This design was run with a modified .lib file in place of the original IHP SG13G2 PDK's. Gate delays, capacitances and power were changed (see the excerpt below), so these are not the results of the original IHP SG13G2. The PDK's .lef, .gds and wire RC files are unchanged.

--- config.mk ---
export PLATFORM = ihp-sg13g2
export DESIGN_NAME = muldiv_unit
export DESIGN_NICKNAME = d
export VERILOG_FILES = /design/src/rtl/muldiv_unit.sv
export SDC_FILE = /design/constraint.sdc
export NUM_CORES = 1
export LEC_CHECK = 0
export CORE_UTILIZATION = 45
export CTS_BUF_LIST = sg13g2_buf_4 sg13g2_buf_8
export DETAILED_ROUTE_END_ITERATION = 12
export DONT_BUFFER_PORTS = 1
export LIB_FILES = /design/modified/sg13g2_stdcell_typ_1p20V_25C.lib
export PLACE_DENSITY_LB_ADDON = 0.3
export SLEW_MARGIN = 40
export SYNTH_ARGS = -nofsm -noshare
export SYNTH_HDL_FRONTEND = slang
export SYNTH_SLANG_ARGS = --single-unit
--- constraint.sdc ---
create_clock -name clk -period 3.68 [get_ports clk]
set_input_delay 0.552 -clock clk [delete_from_list [all_inputs] [get_ports clk]]
set_output_delay 0.552 -clock clk [all_outputs]
set_load 0.02 [all_outputs]
--- src/rtl/muldiv_unit.sv ---
// Iterative RV32M multiply/divide unit, one radix-2 step per cycle.
// Magnitude datapath with sign fixup; optional 1-cycle divide special cases.
module muldiv_unit #(
  parameter int XLEN         = 32,
  parameter bit FAST_SPECIAL = 1'b1
) (
  input  logic            clk,
  input  logic            rst,
  input  logic            start,
  input  logic [2:0]      op,
  input  logic [XLEN-1:0] a,
  input  logic [XLEN-1:0] b,
  input  logic            flush,
  output logic            busy,
  output logic            done,
  output logic [XLEN-1:0] result
);

  localparam logic [1:0] IDLE  = 2'd0;
  localparam logic [1:0] CALC  = 2'd1;
  localparam logic [1:0] FIXUP = 2'd2;
  localparam logic [1:0] DONE  = 2'd3;
  localparam int CW = $clog2(XLEN);
  localparam logic [XLEN-1:0] MIN = {1'b1, {(XLEN-1){1'b0}}};

  logic [1:0]      state;
  logic [CW-1:0]   cnt;
  logic [XLEN-1:0] hi, lo, mc, sv;
  logic            is_div, hi_sel, is_rem, neg_q, neg_r, spec;

  logic            a_s, b_s, a_neg, b_neg, dz, ovf, sp;
  logic [XLEN-1:0] a_mag, b_mag, sp_val;

  always_comb begin
    a_s    = op[2] ? !op[0] : (op[1:0] != 2'b11);
    b_s    = op[2] ? !op[0] : !op[1];
    a_neg  = a_s & a[XLEN-1];
    b_neg  = b_s & b[XLEN-1];
    a_mag  = a_neg ? -a : a;
    b_mag  = b_neg ? -b : b;
    dz     = (b == '0);
    ovf    = !op[0] && (a == MIN) && (b == '1);
    sp     = op[2] && (dz || ovf);
    // overflow quotient is MIN, which is a itself
    if (op[1]) sp_val = dz ? a : '0;
    else       sp_val = dz ? '1 : a;
  end

  logic [XLEN:0]   sum, sh;
  logic            ge;
  logic [XLEN-1:0] rsub;

  always_comb begin
    sum  = {1'b0, hi} + (lo[0] ? {1'b0, mc} : '0);
    sh   = {hi, lo[XLEN-1]};
    ge   = (sh >= {1'b0, mc});
    rsub = sh[XLEN-1:0] - mc;
  end

  logic [2*XLEN-1:0] prod_f;
  logic [XLEN-1:0]   q_f, r_f, fin;

  always_comb begin
    prod_f = neg_q ? -{hi, lo} : {hi, lo};
    q_f    = neg_q ? -lo : lo;
    r_f    = neg_r ? -hi : hi;
    if (spec)        fin = sv;
    else if (is_div) fin = is_rem ? r_f : q_f;
    else if (hi_sel) fin = prod_f[2*XLEN-1:XLEN];
    else             fin = prod_f[XLEN-1:0];
  end

  always_ff @(posedge clk) begin
    if (rst) begin
      state  <= IDLE;
      cnt    <= '0;
      hi     <= '0;
      lo     <= '0;
      mc     <= '0;
      sv     <= '0;
      is_div <= 1'b0;
      hi_sel <= 1'b0;
      is_rem <= 1'b0;
      neg_q  <= 1'b0;
      neg_r  <= 1'b0;
      spec   <= 1'b0;
      result <= '0;
    end else if (flush && state != IDLE) begin
      state <= IDLE;
    end else begin
      case (state)
        IDLE: if (start && !flush) begin
          is_div <= op[2];
          hi_sel <= (op[1:0] != 2'b00);
          is_rem <= op[1];
          neg_q  <= a_neg ^ b_neg;
          neg_r  <= a_neg;
          spec   <= sp;
          sv     <= sp_val;
          hi     <= '0;
          lo     <= op[2] ? a_mag : b_mag;
          mc     <= op[2] ? b_mag : a_mag;
          cnt    <= CW'(XLEN - 1);
          if (FAST_SPECIAL && sp) begin
            state  <= DONE;
            result <= sp_val;
          end else begin
            state <= CALC;
          end
        end
        CALC: begin
          if (is_div) begin
            hi <= ge ? rsub : sh[XLEN-1:0];
            lo <= {lo[XLEN-2:0], ge};
          end else begin
            hi <= sum[XLEN:1];
            lo <= {sum[0], lo[XLEN-1:1]};
          end
          if (cnt == '0) state <= FIXUP;
          else           cnt   <= cnt - 1'b1;
        end
        FIXUP: begin
          state  <= DONE;
          result <= fin;
        end
        default: state <= IDLE;
      endcase
    end
  end

  assign busy = (state != IDLE);
  assign done = (state == DONE);

endmodule

--- ihp-sg13g2_excerpts/config.mk ---
# From ihp-sg13g2/config.mk (excerpt)
# The design's config.mk overrides what is set with ?=.
export DONT_USE_CELLS += \
sg13g2_lgcp_1 \
sg13g2_sighold \
sg13g2_slgcp_1 \
sg13g2_dfrbp_2
export MIN_ROUTING_LAYER    ?= Metal2
export MAX_ROUTING_LAYER    ?= Metal5
--- ihp-sg13g2_excerpts/tech.lef ---
# From ihp-sg13g2/lef/sg13g2_tech.lef (excerpt)
LAYER Metal2
  TYPE ROUTING ;
  DIRECTION VERTICAL ;
  PITCH 0.48 ;
  WIDTH 0.20 ;
END Metal2
LAYER Metal3
  TYPE ROUTING ;
  DIRECTION HORIZONTAL ;
  PITCH 0.42 ;
  WIDTH 0.20 ;
END Metal3
LAYER Metal4
  TYPE ROUTING ;
  DIRECTION VERTICAL ;
  PITCH 0.48 ;
  WIDTH 0.20 ;
END Metal4
LAYER Metal5
  TYPE ROUTING ;
  DIRECTION HORIZONTAL ;
  PITCH 0.42 ;
  WIDTH 0.20 ;
END Metal5
# From ihp-sg13g2/lef/sg13g2_stdcell.lef (excerpt)
SITE CoreSite
  CLASS CORE ;
  SIZE 0.48 BY 3.78 ;
END CoreSite
--- ihp-sg13g2_excerpts/setRC.tcl ---
# From ihp-sg13g2/setRC.tcl (excerpt)
# kohm/um and pF/um, for estimates until the routed wires are extracted.
set_layer_rc -layer Metal2 -resistance 2.53519E-03 -capacitance 1.69121E-04
set_layer_rc -layer Metal3 -resistance 1.54329E-03 -capacitance 1.82832E-04
set_layer_rc -layer Metal4 -resistance 6.31424E-04 -capacitance 1.66454E-04
set_layer_rc -layer Metal5 -resistance 6.84051E-04 -capacitance 8.57431E-05
set_wire_rc -signal -resistance 2.07259E-03 -capacitance 1.73072E-04
set_wire_rc -clock -resistance 2.48603E-03 -capacitance 1.44812E-04
--- ihp-sg13g2_excerpts/modified/cells.lib ---
/* Modified .lib (not the original IHP SG13G2 values) */
/* An excerpt, not the whole library; the values are the modified ones that the flow read. Cells:
   for some kinds of gate, the type with the most total area after synthesis (run 1). Some cells of
   the worst setup path after layout (run 1) are included. Delay tables are given for some arcs of
   that path, cut to the rows and columns near its slews and loads. Of an arc's conditions, only
   those that set its delay on the path are kept. Further tables are examples, with their first few
   index points only. Everything else is left out. */
/* /design/modified/sg13g2_stdcell_typ_1p20V_25C.lib (modified) */
library (sg13g2_stdcell_typ_1p20V_25C) {
  delay_model : table_lookup;
  capacitive_load_unit (1,pf);
  leakage_power_unit : "1pW";
  time_unit : "1ns";
  voltage_unit : "1V";
  input_threshold_pct_fall : 50;
  input_threshold_pct_rise : 50;
  nom_voltage : 1.2;
  output_threshold_pct_fall : 50;
  output_threshold_pct_rise : 50;
  slew_lower_threshold_pct_fall : 20;
  slew_lower_threshold_pct_rise : 20;
  slew_upper_threshold_pct_fall : 80;
  slew_upper_threshold_pct_rise : 80;
  power_lut_template (POWER_7x7ds1) {
    variable_1 : input_transition_time;
    variable_2 : total_output_net_capacitance;
  }
  lu_table_template (TIMING_DELAY_7x7ds1) {
    variable_1 : input_net_transition;
    variable_2 : total_output_net_capacitance;
  }
  power_lut_template (passive_POWER_7x1ds1) {
    variable_1 : input_transition_time;
  }
  cell (sg13g2_a21oi_1) {
    area : 9.072;
    cell_leakage_power : 130.504;
    pin (Y) {
      direction : "output";
      function : "!((A1*A2)+B1)";
      max_capacitance : 0.3;
      internal_power () {
        related_pin : "B1";
        rise_power (POWER_7x7ds1) {
          index_1 ("0.0186, 0.0966, 0.174");
          index_2 ("0.001, 0.0234");
          values ( \
            "0.00134492, 0.00161325", \
            "0.00130927, 0.00146401", \
            "0.00140162, 0.0014181" \
          );
        }
      }
    }
    pin (A1) {
      direction : "input";
      capacitance : 0.00250155;
    }
    pin (A2) {
      direction : "input";
      capacitance : 0.00253108;
    }
    pin (B1) {
      direction : "input";
      capacitance : 0.00238898;
    }
  }
  cell (sg13g2_a221oi_1) {
    area : 14.5152;
    pin (Y) {
      direction : "output";
      function : "!((A1*A2)+(B1*B2)+C1)";
      max_capacitance : 0.3;
      timing () {
        related_pin : "A2";
        timing_sense : negative_unate;
        timing_type : combinational;
        when : "(A1 * B1 * !B2 * !C1)";
        cell_rise (TIMING_DELAY_7x7ds1) {
          index_1 ("0.0186, 0.0966, 0.174");
          index_2 ("0.0234, 0.039");
          values ( \
            "0.375569, 0.537501", \
            "0.412768, 0.574943", \
            "0.440402, 0.602836" \
          );
        }
      }
    }
    pin (A1) {
      direction : "input";
      capacitance : 0.00246224;
    }
    pin (A2) {
      direction : "input";
      capacitance : 0.00249205;
    }
    pin (B1) {
      direction : "input";
      capacitance : 0.00242736;
    }
    pin (B2) {
      direction : "input";
      capacitance : 0.00250709;
    }
    pin (C1) {
      direction : "input";
      capacitance : 0.0023704;
    }
  }
  cell (sg13g2_and2_1) {
    area : 9.072;
    cell_leakage_power : 88.0704;
    pin (X) {
      direction : "output";
      function : "(A*B)";
      max_capacitance : 0.3;
      timing () {
        related_pin : "A";
        timing_sense : positive_unate;
        timing_type : combinational;
        cell_rise (TIMING_DELAY_7x7ds1) {
          index_1 ("0.0186, 0.0966, 0.174");
          index_2 ("0.001, 0.0234");
          values ( \
            "0.0901646, 0.183712", \
            "0.133943, 0.228813", \
            "0.162671, 0.258665" \
          );
        }
      }
    }
    pin (A) {
      direction : "input";
      capacitance : 0.00221203;
    }
    pin (B) {
      direction : "input";
      capacitance : 0.00220642;
    }
  }
  cell (sg13g2_buf_1) {
    area : 7.2576;
    cell_leakage_power : 69.4997;
    pin (X) {
      direction : "output";
      function : "A";
      max_capacitance : 0.3;
      timing () {
        related_pin : "A";
        timing_sense : positive_unate;
        timing_type : combinational;
        cell_fall (TIMING_DELAY_7x7ds1) {
          index_1 ("0.174, 0.3294");
          index_2 ("0.001, 0.0234, 0.039");
          values ( \
            "0.0864452, 0.13404, 0.162788", \
            "0.108835, 0.159563, 0.188233" \
          );
        }
      }
    }
    pin (A) {
      direction : "input";
      capacitance : 0.00217285;
    }
  }
  cell (sg13g2_dfrbpq_1) {
    area : 48.9888;
    cell_leakage_power : 306.31;
    pin (Q) {
      direction : "output";
      function : "IQ";
      max_capacitance : 0.3;
      timing () {
        related_pin : "CLK";
        timing_sense : non_unate;
        timing_type : rising_edge;
        cell_fall (TIMING_DELAY_7x7ds1) {
          index_1 ("0.0186, 0.0966, 0.174");
          index_2 ("0.0234, 0.039");
          values ( \
            "0.255124, 0.297352", \
            "0.301161, 0.343556", \
            "0.331971, 0.374319" \
          );
        }
      }
    }
    pin (CLK) {
      direction : "input";
      capacitance : 0.00312974;
      internal_power () {
        rise_power (passive_POWER_7x1ds1) {
          index_1 ("0.0186, 0.0966");
          values ( \
            "0.00607574, 0.00586328" \
          );
        }
      }
    }
    pin (D) {
      direction : "input";
      capacitance : 0.00160417;
    }
    pin (RESET_B) {
      direction : "input";
      capacitance : 0.00574793;
    }
    ff (IQ,IQN) {
      clear : "RESET_B'";
      clocked_on : "CLK";
      next_state : "D";
    }
  }
  cell (sg13g2_inv_1) {
    area : 5.4432;
    cell_leakage_power : 39.692;
    pin (Y) {
      direction : "output";
      function : "!(A)";
      max_capacitance : 0.3;
      timing () {
        related_pin : "A";
        timing_sense : negative_unate;
        timing_type : combinational;
        cell_rise (TIMING_DELAY_7x7ds1) {
          index_1 ("0.0186, 0.0966, 0.174");
          index_2 ("0.001, 0.0234");
          values ( \
            "0.0273511, 0.112913", \
            "0.0529784, 0.169414", \
            "0.0657809, 0.21417" \
          );
        }
      }
    }
    pin (A) {
      direction : "input";
      capacitance : 0.0026954;
    }
  }
  cell (sg13g2_mux2_1) {
    area : 18.144;
    cell_leakage_power : 182.291;
    pin (X) {
      direction : "output";
      function : "(!S*A0)+(S*A1)";
      max_capacitance : 0.3;
      timing () {
        related_pin : "A0";
        timing_sense : positive_unate;
        timing_type : combinational;
        cell_rise (TIMING_DELAY_7x7ds1) {
          index_1 ("0.0186, 0.0966");
          index_2 ("0.001, 0.0234, 0.039");
          values ( \
            "0.0598771, 0.1134, 0.147043", \
            "0.0867929, 0.140568, 0.174284" \
          );
        }
      }
    }
    pin (A0) {
      direction : "input";
      capacitance : 0.00219663;
    }
    pin (A1) {
      direction : "input";
      capacitance : 0.00227884;
    }
    pin (S) {
      direction : "input";
      capacitance : 0.00398974;
    }
  }
  cell (sg13g2_nand2_1) {
    area : 7.2576;
    cell_leakage_power : 69.8712;
    pin (Y) {
      direction : "output";
      function : "!(A*B)";
      max_capacitance : 0.3;
    }
    pin (A) {
      direction : "input";
      capacitance : 0.00323224;
    }
    pin (B) {
      direction : "input";
      capacitance : 0.00333549;
    }
  }
  cell (sg13g2_nand2b_1) {
    area : 9.072;
    pin (Y) {
      direction : "output";
      function : "!(!A_N*B)";
      max_capacitance : 0.3;
      timing () {
        related_pin : "B";
        timing_sense : negative_unate;
        timing_type : combinational;
        cell_fall (TIMING_DELAY_7x7ds1) {
          index_1 ("0.174, 0.3294, 0.6408");
          index_2 ("0.001, 0.0234, 0.039");
          values ( \
            "0.064112, 0.169006, 0.226903", \
            "0.0799064, 0.212304, 0.277296", \
            "0.101044, 0.279869, 0.359875" \
          );
        }
      }
    }
    pin (A_N) {
      direction : "input";
      capacitance : 0.00251124;
    }
    pin (B) {
      direction : "input";
      capacitance : 0.00338841;
    }
  }
  cell (sg13g2_nor2_1) {
    area : 7.2576;
    cell_leakage_power : 55.5587;
    pin (Y) {
      direction : "output";
      function : "!(A+B)";
      max_capacitance : 0.3;
      timing () {
        related_pin : "B";
        timing_sense : negative_unate;
        timing_type : combinational;
        cell_rise (TIMING_DELAY_7x7ds1) {
          index_1 ("0.0186, 0.0966");
          index_2 ("0.001, 0.0234, 0.039");
          values ( \
            "0.0411147, 0.194745, 0.299253", \
            "0.0676492, 0.235698, 0.340322" \
          );
        }
      }
    }
    pin (A) {
      direction : "input";
      capacitance : 0.00325353;
    }
    pin (B) {
      direction : "input";
      capacitance : 0.00312339;
    }
  }
  cell (sg13g2_o21ai_1) {
    area : 9.072;
    cell_leakage_power : 70.9184;
    pin (Y) {
      direction : "output";
      function : "!((A1+A2)*B1)";
      max_capacitance : 0.3;
      timing () {
        related_pin : "A1";
        timing_sense : negative_unate;
        timing_type : combinational;
        cell_rise (TIMING_DELAY_7x7ds1) {
          index_1 ("0.0186, 0.0966");
          index_2 ("0.001, 0.0234");
          values ( \
            "0.0701836, 0.234808", \
            "0.100116, 0.268834" \
          );
        }
      }
    }
    pin (A1) {
      direction : "input";
      capacitance : 0.00377614;
    }
    pin (A2) {
      direction : "input";
      capacitance : 0.00374147;
    }
    pin (B1) {
      direction : "input";
      capacitance : 0.00359479;
    }
  }
  cell (sg13g2_or2_1) {
    area : 9.072;
    cell_leakage_power : 93.0649;
    pin (X) {
      direction : "output";
      function : "(A+B)";
      max_capacitance : 0.3;
    }
    pin (A) {
      direction : "input";
      capacitance : 0.00241938;
    }
    pin (B) {
      direction : "input";
      capacitance : 0.00225118;
    }
  }
  cell (sg13g2_or4_1) {
    area : 14.5152;
    pin (X) {
      direction : "output";
      function : "(A+B+C+D)";
      max_capacitance : 0.3;
      timing () {
        related_pin : "C";
        timing_sense : positive_unate;
        timing_type : combinational;
        cell_fall (TIMING_DELAY_7x7ds1) {
          index_1 ("0.0966, 0.174, 0.3294");
          index_2 ("0.001, 0.0234");
          values ( \
            "0.262855, 0.382426", \
            "0.292126, 0.412867", \
            "0.338702, 0.463527" \
          );
        }
      }
    }
    pin (A) {
      direction : "input";
      capacitance : 0.00253609;
    }
    pin (B) {
      direction : "input";
      capacitance : 0.00244721;
    }
    pin (C) {
      direction : "input";
      capacitance : 0.0024151;
    }
    pin (D) {
      direction : "input";
      capacitance : 0.00233464;
    }
  }
  cell (sg13g2_tiehi) {
    area : 7.2576;
    cell_leakage_power : 59.2274;
    pin (L_HI) {
      direction : "output";
      function : "1";
    }
  }
  cell (sg13g2_xnor2_1) {
    area : 14.5152;
    cell_leakage_power : 118.808;
    pin (Y) {
      direction : "output";
      function : "!(A^B)";
      max_capacitance : 0.3;
      timing () {
        related_pin : "B";
        timing_sense : non_unate;
        timing_type : combinational;
        cell_fall (TIMING_DELAY_7x7ds1) {
          index_1 ("0.0966, 0.174");
          index_2 ("0.001, 0.0234, 0.039");
          values ( \
            "0.0776602, 0.199602, 0.27422", \
            "0.0958213, 0.235384, 0.313466" \
          );
        }
      }
      internal_power () {
        related_pin : "B";
        rise_power (POWER_7x7ds1) {
          index_1 ("0.0186, 0.0966");
          index_2 ("0.001, 0.0234, 0.039");
          values ( \
            "0.00715919, 0.00712944, 0.00696702", \
            "0.00685572, 0.00699761, 0.00696313" \
          );
        }
      }
    }
    pin (A) {
      direction : "input";
      capacitance : 0.00522826;
    }
    pin (B) {
      direction : "input";
      capacitance : 0.00473213;
    }
  }
}
# results with the modified .lib
[Word-level counts from Yosys, hierarchy flattened]
Cells that the tools add are included.
Word-level totals
  register bits: 173
  bits of input ports: 71
  output and inout port bits: 34
  logic and storage cells: 92
Operators by class
  add/subtract/negate cells: 8
  order comparisons: 1
  eq/ne operators: 10
  multiplexer cells: 34
  bitwise operators: 4
  reductions and logical operators: 22
Operators with widths (number)
  32-bit 2-to-1 mux: 21
  32-bit case mux with 2 select lines: 3
  32-bit negator: 4
  32-bit == test, second input constant: 2
  64-bit 2-to-1 mux: 1
  64-bit negator: 1
  32-bit by 32-bit adder with 33-bit output: 1
  33-bit by 32-bit greater-or-equal comparator with 1-bit output: 1
  32-bit logical NOT: 1
  32-bit subtractor: 1
  5-bit 2-to-1 mux: 2
  2-bit != test, second input constant: 5
  5-bit case mux with 2 select lines: 1
  4-bit AND reduction: 2
  2-bit nonzero test: 4
  2-bit 2-to-1 mux: 3
  2-bit case mux with 3 select lines: 1
  3-bit AND reduction: 2
  1-bit logical AND: 5
  5-bit logical NOT: 1
  5-bit by 1-bit subtractor with 5-bit output, second input constant: 1
  2-bit == test, second input constant: 2
  1-bit logical NOT: 3
  1-bit AND: 2
  other kinds (8): 9

[Depth between registers and ports, before layout]
Gate-level depths: netlist (run 1).
  depth after elaboration: 8
  depth in mapped cells: 22
  gate-level depth less buffers: 14

[Least setup slack after synthesis (run 1)]
OpenSTA, ideal clock, no wires.
  path kind: input to register
  start point: input port b[1]
  end point: register result[22]
  arrival time: 2.850 ns
  required time: 3.527 ns
  slack: 0.677 ns
  stages: 20
  buffers on the path: 8
  cell sequence: buf_8 > or4_1 > buf_4 > nor4_2 > nand4_1 > buf_4 > or4_1 > buf_4 > or3_1 > buf_4 > nor3_2 > buf_8 > a21oi_2 > nand2b_2 > o21ai_1 > nor2b_2 > buf_8 > buf_16 > o21ai_1 > a21oi_2
On the way
  cells in the longest elaborated chain, start to end: 6
  elaborated cells on any way between the ends: 13
  those cells by class: 2 x eq/ne; 6 x mux; 5 x reduce/logical
Ends and longest elaborated chain
  from (decl): line 12  | input logic [XLEN-1:0] b,
  32-bit logical NOT / 32-bit == test (equally long branches): line 41, 42
  32-bit 2-to-1 mux, or another cell as far along: line 46  | else sp_val = dz ? '1 : a;
  32-bit 2-to-1 mux / 1-bit logical OR (equally long branches): line 45, 43
  32-bit 2-to-1 mux / 1-bit logical AND (equally long branches): line 104, 43
  32-bit 2-to-1 mux / 2-bit != test (equally long branches)
  32-bit case mux with 2 select lines / 4-bit AND reduction (equally long branches)
  to (signal assigned): line 106  | result <= sp_val;
  to (signal assigned): line 124  | result <= fin;
  to (decl): line 16  | output logic [XLEN-1:0] result
Several ways; a longest one is shown, not always the timed one. The select of a mux whose other input is x is not followed.
A chain may end at the register's enable or synchronous reset.

[Worst setup path after layout (run 1)]
  start point: register lo[2]
  end point: register result[27]
On the way
  cells in the longest elaborated chain, start to end: 6
  elaborated cells on any way between the ends: 9
  those cells by class: 2 x add/sub; 7 x mux
Ends and longest elaborated chain
  from (decl): line 28  | logic [XLEN-1:0] hi, lo, mc, sv;
  from (signal assigned): line 101  | lo <= op[2] ? a_mag : b_mag;
  from (signal assigned): line 114  | lo <= {lo[XLEN-2:0], ge};
  from (signal assigned): line 117  | lo <= {sum[0], lo[XLEN-1:1]};
  64-bit negator / 32-bit negator (equally long branches): line 64, 65
  64-bit 2-to-1 mux / 32-bit 2-to-1 mux (equally long branches): line 64, 65
  32-bit 2-to-1 mux (on tied branches): line 69, 68
  32-bit 2-to-1 mux (*): line 68  | else if (is_div) fin = is_rem ? r_f : q_f;
  32-bit 2-to-1 mux (*): line 67  | if (spec) fin = sv;
  32-bit case mux with 2 select lines (*): line 91  | case (state)
Mark *: on every way between the ends. The rest lies on a longest branch, timed or not.

[Use of the excerpt's cells after synthesis (run 1)]
Instances and area
  dfrbpq_1: number 173, area 8475.1 um^2
  xnor2_1: number 197, area 2859.5 um^2
  a21oi_1: number 314, area 2848.6 um^2
  o21ai_1: number 310, area 2812.3 um^2
  nor2_1: number 330, area 2395.0 um^2
  nand2_1: number 318, area 2307.9 um^2
  buf_1: number 305, area 2213.6 um^2
  a221oi_1: number 70, area 1016.1 um^2
  mux2_1: number 36, area 653.2 um^2
  nand2b_1: number 59, area 535.2 um^2
  inv_1: number 97, area 528.0 um^2
  or2_1: number 46, area 417.3 um^2
  and2_1: number 38, area 344.7 um^2
  or4_1: number 10, area 145.2 um^2
  tiehi: number 1, area 7.3 um^2
  types not in the excerpt (24): number 631, area 7220.3 um^2
  all cells: number 2935, area 34779.2 um^2

[Cell delays on the worst setup path of the routed design (run 1)]
With extracted wires. A load is pins plus wire; the timer also models wire resistance, so a delay can differ from the table's value at that load.
Launch
  path kind: register to register
  clock arrival at the launching flip-flop: 0.2592 ns
Arc by arc
  dfrbpq_1: pins CLK->Q, transitions rise->fall, wire delay to the input 0.0000 ns, slew at the input 0.0256 ns, load capacitance 0.0334 pF, cell delay 0.2863 ns, output arrival 0.5454 ns
  or4_1: pins C->X, transitions fall->fall, wire delay to the input 0.0003 ns, slew at the input 0.1315 ns, load capacitance 0.0224 pF, cell delay 0.3904 ns, output arrival 0.9361 ns
  nor4_2: pins C->Y, transitions fall->rise, wire delay to the input 0.0003 ns, slew at the input 0.1502 ns, load capacitance 0.0233 pF, cell delay 0.3063 ns, output arrival 1.2428 ns
  nand4_1: pins B->Y, transitions rise->fall, wire delay to the input 0.0005 ns, slew at the input 0.2922 ns, load capacitance 0.0212 pF, cell delay 0.2818 ns, output arrival 1.5251 ns
  nor4_2: pins C->Y, transitions fall->rise, wire delay to the input 0.0002 ns, slew at the input 0.2424 ns, load capacitance 0.0125 pF, cell delay 0.2502 ns, output arrival 1.7756 ns
  nand2b_1: pins B->Y, transitions rise->fall, wire delay to the input 0.0000 ns, slew at the input 0.2092 ns, load capacitance 0.0286 pF, cell delay 0.1983 ns, output arrival 1.9739 ns
  nand2b_1: pins A_N->Y, transitions fall->fall, wire delay to the input 0.0003 ns, slew at the input 0.1598 ns, load capacitance 0.0324 pF, cell delay 0.2078 ns, output arrival 2.1820 ns
  buf_1: pins A->X, transitions fall->fall, wire delay to the input 0.0004 ns, slew at the input 0.1770 ns, load capacitance 0.0262 pF, cell delay 0.1397 ns, output arrival 2.3221 ns
  o21ai_1: pins A1->Y, transitions fall->rise, wire delay to the input 0.0001 ns, slew at the input 0.0727 ns, load capacitance 0.0074 pF, cell delay 0.1391 ns, output arrival 2.4613 ns
  xnor2_1: pins B->Y, transitions rise->fall, wire delay to the input 0.0001 ns, slew at the input 0.1199 ns, load capacitance 0.0082 pF, cell delay 0.1243 ns, output arrival 2.5857 ns
  a221oi_1: pins A2->Y, transitions fall->rise, wire delay to the input 0.0001 ns, slew at the input 0.0923 ns, load capacitance 0.0304 pF, cell delay 0.4826 ns, output arrival 3.0684 ns
  nand2b_1: pins B->Y, transitions rise->fall, wire delay to the input 0.0012 ns, slew at the input 0.5074 ns, load capacitance 0.0125 pF, cell delay 0.1732 ns, output arrival 3.2428 ns
  a21oi_2: pins A1->Y, transitions fall->rise, wire delay to the input 0.0003 ns, slew at the input 0.1239 ns, load capacitance 0.0065 pF, cell delay 0.1058 ns, output arrival 3.3488 ns
  a21oi_1: pins B1->Y, transitions rise->fall, wire delay to the input 0.0001 ns, slew at the input 0.0802 ns, load capacitance 0.0049 pF, cell delay 0.0612 ns, output arrival 3.4101 ns
  nor2_1: pins B->Y, transitions fall->rise, wire delay to the input 0.0000 ns, slew at the input 0.0874 ns, load capacitance 0.0047 pF, cell delay 0.0919 ns, output arrival 3.5020 ns
At the end point
  arrival time: 3.5020 ns
  required time: 3.7806 ns
  slack: 0.2785 ns

# results with the modified .lib
==> results of run 1 <==
per-layer routing:
layer	GRT usage, %	vias to the layer above	part of all wire [%]
Metal5	0.108	-	0.65
Metal4	1.59	68	11
Metal3	20.5	1378	44
Metal2	31.2	9899	44
Metal1	-	9983	-
cell usage after synthesis, drive strengths merged, types with 10 or more instances:
| cell type | count | share of area (%) |
|---|---|---|
| xor2 | 62 | 2.6 |
| nor2 | 336 | 7.1 |
| nor3 | 114 | 3.1 |
| nand4 | 33 | 1.0 |
| nand3b | 13 | 0.47 |
| o21ai | 310 | 8.1 |
| nand2 | 318 | 6.6 |
| nand3 | 63 | 1.6 |
| mux2 | 36 | 1.9 |
| nor2b | 37 | 0.99 |
| inv | 106 | 1.7 |
| a221oi | 70 | 2.9 |
| or2 | 46 | 1.2 |
| or4 | 10 | 0.42 |
| or3 | 17 | 0.62 |
| and2 | 38 | 0.99 |
| a21o | 32 | 1.2 |
| a21oi | 329 | 8.8 |
| xnor2 | 197 | 8.2 |
| nor4 | 25 | 1.1 |
| a22oi | 75 | 2.3 |
| dfrbpq | 173 | 24 |
| nand2b | 61 | 1.6 |
| buf | 418 | 10 |
| and3 | 11 | 0.40 |
power by group through the flow:
stage	logic, uW	registers, uW	clock network [uW]
after CTS	928	1530	1380
after global placement	906	1540	0
after detailed placement	924	1540	0
after floorplan	732	1480	0
final	955	1530	1360
after global routing	1050	1540	1460
state kept, by name, summed over array words and instances (netlist names), 2 cells and up:
name / cells
result: 32
lo: 32
mc: 32
cnt: 5
hi: 32
sv: 32
state: 2
worst paths after layout:
kind                              from         end  slack, ns  cells past startpoint
worst max-delay path             lo[2]  result[27]       0.28                     14
worst min-delay path            sv[18]      sv[18]       0.35                      2
worst max register to register   lo[2]  result[27]       0.28                     14
worst min register to register  sv[18]      sv[18]       0.35                      2
stage by stage:
| stage | worst slack (ns) | total power (uW) | instance area (um2) |
|---|---|---|---|
| after floorplan | 0.677 | 2210 | 36000 |
| after global placement | 0.305 | 2440 | 34400 |
| after detailed placement | 0.278 | 2460 | 34400 |
| after CTS | 0.388 | 3840 | 35800 |
| after global routing | 0.130 | 4050 | 35800 |
| final | 0.279 | 3850 | 35800 |
kinds of logic (layout without fill, tap and decap cells):
group,count (synthesis),in the layout
DFF,173,173
buffers and inverters,524,447
AOI/OAI and AO/OA,816,816
muxes,36,36
and+or+nand+nor,1126,1126
other,1,173
xor gates and xnor gates,259,259
final cells by class:
| cell class | instances | area share [%] |
|---|---|---|
| inverter | 106 | 1.69 |
| multi-input combinational | 2237 | 61.7 |
| tie | 173 | 3.51 |
| clock buffer | 62 | 3.76 |
| timing repair buffer | 279 | 5.67 |
| sequential | 173 | 23.7 |
worst register-to-register path: stages, from the launching register on:
cell	delay, ns
dfrbpq_1	0.29
or4_1	0.39
nor4_2	0.31
nand4_1	0.28
nor4_2	0.25
nand2b_1	0.20
nand2b_1	0.21
buf_1	0.14
o21ai_1	0.14
xnor2_1	0.12
a221oi_1	0.48
nand2b_1	0.17
a21oi_2	0.11
a21oi_1	0.06
nor2_1	0.09
==> impl_metrics.csv, run 1 <==
group,metric,value,unit
timing,fmax,294,MHz
power,p_seq_share,39.8,%
worst_setup_path,critPathSlowestCell,"a221oi_1",
finish,layout_commonest_cell,"nor2_1",
floorplan,n_tap_cell,0,
cts,cts.repair.resized,0,
cts,clock_latency,0.27,ns
global_route,grtUsageTotal,13.0,%
placement,gp_congestion,0.598,
floorplan,core_area,0.0766,mm2
cts,cts_hold_buf,0,
logic_synthesis,synth_cell_type_count,39,
logic_synthesis,syn-instance-count,2935,
timing,finalCritPeriodShare,92.4,%
floorplan,num_io_pins,105,
timing,worst_pin_slew,0.690,ns
placement,hpwl,81900,um
floorplan,rows,73,
timing,post-route-min-period,3.40,ns
placement,dp_cells,2968,
logic_synthesis,synth_top_flop_cell,"dfrbpq_1",
finish,seq_area,0.00848,mm2
timing,holdWs,0.349,ns
cts,htreeDepth,5,
global_route,grt_pass1_vias,19500,
cts,numCtsBuffers,49,
floorplan,die_height,313,um
logic_synthesis,synth-simple-area-share,27.4,%
placement,portBuffers,0,
route,drc,0,
logic_synthesis,synthXorXnorAreaFrac,10.8,%
worst_hold_path,hp-class,"reg2reg",
route,vias,21300,
worst_setup_path,cp.arrival,3.50,ns
finish,final_cells,3030,
cts,cts_root_buf,"buf_8",
global_route,grt_max_degree,132,
worst_setup_path,crit_top_cell,"nand2b_1",
timing,maxSlewViolCount,0,
timing,rsz0062_at_grt,"no",
power,p_leak,2.57,uW
worst_setup_path,cp_top_family,"simple AND/OR/NAND/NOR gates",
logic_synthesis,muxShareOfSynthArea,1.88,%
timing,setup_tns,0,ns
worst_setup_path,worstPathMaxFanout,6,
power,internal_power,2430,uW
power,clockPowerShare,35.4,%
route,detail_route.wl_per_cell,33.1,um
cts,cts_tree,"built",
floorplan,initial_core_util,45.4,%
route,wl_metal2,44400,um
worst_setup_path,critical_path_buf_inv_count,1,
cts,clock-sinks,173,
global_route,grt_pass1_wl,146000,um
timing,slew_headroom,72.5,%
timing,finalClockSkew,0.0177,ns
route,drtAntennaViolNets,0,
worst_setup_path,path_class,"reg2reg",
finish,nFillCells,4894,
power,power_density,108,mW/mm2
timing,drv_fanout,1,
power,switchingPower,1420,uW
worst_setup_path,end_kind,"register",
global_route,antenna_found_initial,0,
logic_synthesis,synth.yosys.warnings,1,
finish,area_growth,2.82,%
route,firstDrtPassIters,5,
route,via_per_inst,7.04,
worst_setup_path,cp.required,3.78,ns
logic_synthesis,netlist_area,0.0348,mm2
floorplan,die-area,0.0980,mm2
worst_setup_path,worstPathCellList,"or4_1, nor4_2, nand4_1, nor4_2, nand2b_1, nand2b_1, buf_1, o21ai_1, xnor2_1, a221oi_1, nand2b_1, a21oi_2, a21oi_1, nor2_1",
power,p_sw_share,36.8,%
finish,final_layout_size_suffix_gt1_share,3.66,%
route,drt_iter0_markers,2204,
route,routed_wl,100000,um
finish,utilization,46.7,%
cts,clkTransAtPathRegs,0.03,ns
timing,hold_viol_final,0,
logic_synthesis,synth_compound_area_share,23.3,%
logic_synthesis,avgSynthCellArea,11.9,um2
logic_synthesis,ys_seq_area_share,24.4,%
run_status,failed_checks,"fanout limit",
worst_setup_path,max_stage_delay,0.48,ns
logic_synthesis,synth_comb_area_leader,"simple AND/OR/NAND/NOR gates",
run_status,status,"finished, violations left",
worst_setup_path,cp-start-kind,"register",
logic_synthesis,ys_ff_latch,173,
finish,finalNetCount,3090,
floorplan,fp.dieW,313,um
route,metal3_length,44200,um
finish,final_cell_mix,"330 x nor2_1, 318 x nand2_1, 314 x a21oi_1",
power,p_comb_share,24.8,%
flow_run,max-cap-violations,0,
cts,post-cts-setup-buffer-count,0,
timing,setup_violations,0,
global_route,gr-total-overflow,0,
cts,clk_path_buf_depth,3,
route,metal4RoutedLength,11000,um
power,vdd_drop_max,0.00382,V
finish,num_antenna_cells,0,
finish,multiInputGateArea,0.0221,mm2
Power figures use the tool's default switching activity.
==> inputs of run 2 (changes only) <==
--- a/config.mk
+++ b/config.mk
@@ -5,6 +5,7 @@
 export SDC_FILE = /design/constraint.sdc
 export NUM_CORES = 1
 export LEC_CHECK = 0
+export CAP_MARGIN = 20
 export CORE_UTILIZATION = 45
 export CTS_BUF_LIST = sg13g2_buf_4 sg13g2_buf_8
 export DETAILED_ROUTE_END_ITERATION = 12
==> constraint.sdc (replaced) <==
create_clock -name clk -period 3.68 [get_ports clk]
set_input_delay 0.368 -clock clk [delete_from_list [all_inputs] [get_ports clk]]
set_output_delay 0.368 -clock clk [all_outputs]
set_load 0.02 [all_outputs]
# results with the modified .lib
==> impl_metrics.csv, run 2 (synthesized netlist as in run 1, its figures left out) <==
group,metric,value,unit
run_status,status,"finished, violations left",
run_status,failed_checks,"fanout limit",
worst_setup_path,timing.rr.start,"lo[0]",
timing,rsz0062_at_grt,"no",
finish,layout_commonest_cell,"nor2_1",
cts,clock_latency,0.27,ns
finish,nFillCells,4835,
worst_setup_path,cp-start-kind,"register",
worst_setup_path,crit_start,"lo[0]",
route,firstDrtPassIters,5,
power,internal_power,2440,uW
global_route,grt_pass1_vias,19500,
floorplan,die-area,0.0980,mm2
cts,cts_root_buf,"buf_8",
worst_setup_path,cp.arrival,3.43,ns
cts,post-cts-setup-buffer-count,0,
route,via_per_inst,6.96,
power,clockPowerShare,35.2,%
floorplan,die_height,313,um
route,detail_route.wl_per_cell,33.0,um
global_route,grtUsageTotal,13.0,%
global_route,antenna_found_initial,0,
finish,finalNetCount,3094,
timing,setup_violations,0,
power,switchingPower,1390,uW
placement,portBuffers,0,
timing,finalCritPeriodShare,91.3,%
floorplan,num_io_pins,105,
power,power_density,107,mW/mm2
route,metal3_length,44000,um
power,p_leak,2.58,uW
floorplan,fp.dieW,313,um
finish,area_growth,2.98,%
timing,fmax,298,MHz
power,p_seq_share,40.0,%
floorplan,rows,73,
worst_setup_path,crit_path_end,"hi[29]",
worst_setup_path,ff2ff_setup_slack,0.32,ns
route,vias,21100,
worst_setup_path,rr_endpoint,"hi[29]",
worst_setup_path,worstPathMaxFanout,8,
route,drt_iter0_markers,1973,
worst_setup_path,max_stage_delay,0.29,ns
worst_setup_path,end_kind,"register",
worst_setup_path,cp.required,3.75,ns
flow_run,max-cap-violations,0,
route,drtAntennaViolNets,0,
route,routed_wl,100000,um
finish,final_layout_size_suffix_gt1_share,3.76,%
route,metal4RoutedLength,10400,um
cts,cts_hold_buf,0,
floorplan,n_tap_cell,0,
timing,slew_headroom,76.9,%
finish,utilization,46.8,%
worst_setup_path,crit_top_cell,"a22oi_1",
placement,hpwl,82200,um
worst_hold_path,whs_path_depth,1,
global_route,grt_max_degree,132,
timing,worst_pin_slew,0.580,ns
floorplan,core_area,0.0766,mm2
worst_setup_path,reg2regPathDepth,16,
placement,gp_congestion,0.595,
worst_setup_path,critPathSlowestCell,"and4_1",
timing,hold_viol_final,0,
worst_setup_path,worstPathCellList,"buf_1, a21o_1, and4_1, nand2_1, nor4_1, a221oi_1, o21ai_1, a22oi_1, buf_1, nor3_2, nand2_1, a22oi_1, or2_1, a22oi_1, xnor2_1, a221oi_1",
global_route,gr-total-overflow,0,
power,p_comb_share,24.8,%
global_route,grt_pass1_wl,146000,um
timing,finalClockSkew,0.0182,ns
power,vdd_drop_max,0.00315,V
timing,post-route-min-period,3.36,ns
route,wl_metal2,45300,um
timing,drv_fanout,1,
route,drc,0,
worst_setup_path,path_class,"reg2reg",
cts,htreeDepth,5,
cts,clock-sinks,173,
cts,numCtsBuffers,49,
power,p_sw_share,36.4,%
cts,cts.repair.resized,0,
cts,clkTransAtPathRegs,0.03,ns
finish,final_cell_mix,"330 x nor2_1, 318 x nand2_1, 314 x a21oi_1",
cts,clk_path_buf_depth,3,
timing,maxSlewViolCount,0,
worst_hold_path,hp-class,"in2reg",
finish,num_antenna_cells,0,
timing,setup_tns,0,ns
cts,cts_tree,"built",
floorplan,initial_core_util,45.4,%
run 2: routing by layer:
layer	vias to the layer above	global-route usage, %	share of wire [%]
Metal1	9978	-	-
Metal2	9885	31.0	45
Metal3	1217	20.4	44
Metal4	48	1.76	10
Metal5	-	0.0629	0.41
run 2: cell type report:
| cell class | count | area (um2) | share of cell area, % |
|---|---|---|---|
| multi-input combinational | 2237 | 22100 | 61.6 |
| inverter | 106 | 604 | 1.69 |
| sequential | 173 | 8480 | 23.7 |
| tie | 173 | 1260 | 3.51 |
| clock buffer | 62 | 1340 | 3.75 |
| timing repair buffer | 283 | 2080 | 5.82 |
run 2: critical path: cells and delay by family, from the launching register on:
kind	cells	cell delay [ns]
simple gates	6	1.07
compound gates	7	1.34
buf+inv	2	0.34
flops	1	0.27
xor+xnor	1	0.14
run 2: metrics by stage:
| stage | area [um2] | hold WS, ns | instances | worst slack, ns | power [uW] |
|---|---|---|---|---|---|
| finish | 35800 | 0.181 | 3034 | 0.321 | 3830 |
| detailed placement | 34500 | 0.345 | 2972 | 0.319 | 2460 |
| floorplan | 36000 | 0.325 | 3107 | 0.861 | 2210 |
| global route | 35800 | 0.126 | 3034 | 0.0102 | 4030 |
| CTS | 35800 | 0.148 | 3034 | 0.386 | 3810 |
| global placement | 34500 | 0.342 | 2972 | 0.350 | 2450 |
run 2: power by group through the flow:
stage	logic [uW]	clock network, uW	registers (uW)
floorplan	732	0	1480
finish	950	1350	1530
CTS	928	1350	1530
global placement	910	0	1540
global route	1050	1440	1540
detailed placement	923	0	1540
run 2: how the worst min path moves through the flow:
stage | startpoint | endpoint | slack [ns]
5_1_grt | flush | state[0] | 0.13
3_3_place_gp | sv[20] | sv[20] | 0.34
4_1_cts | flush | state[0] | 0.15
6_report | flush | state[0] | 0.18
3_5_place_dp | sv[27] | sv[27] | 0.34
2_1_floorplan | sv[18] | sv[18] | 0.32
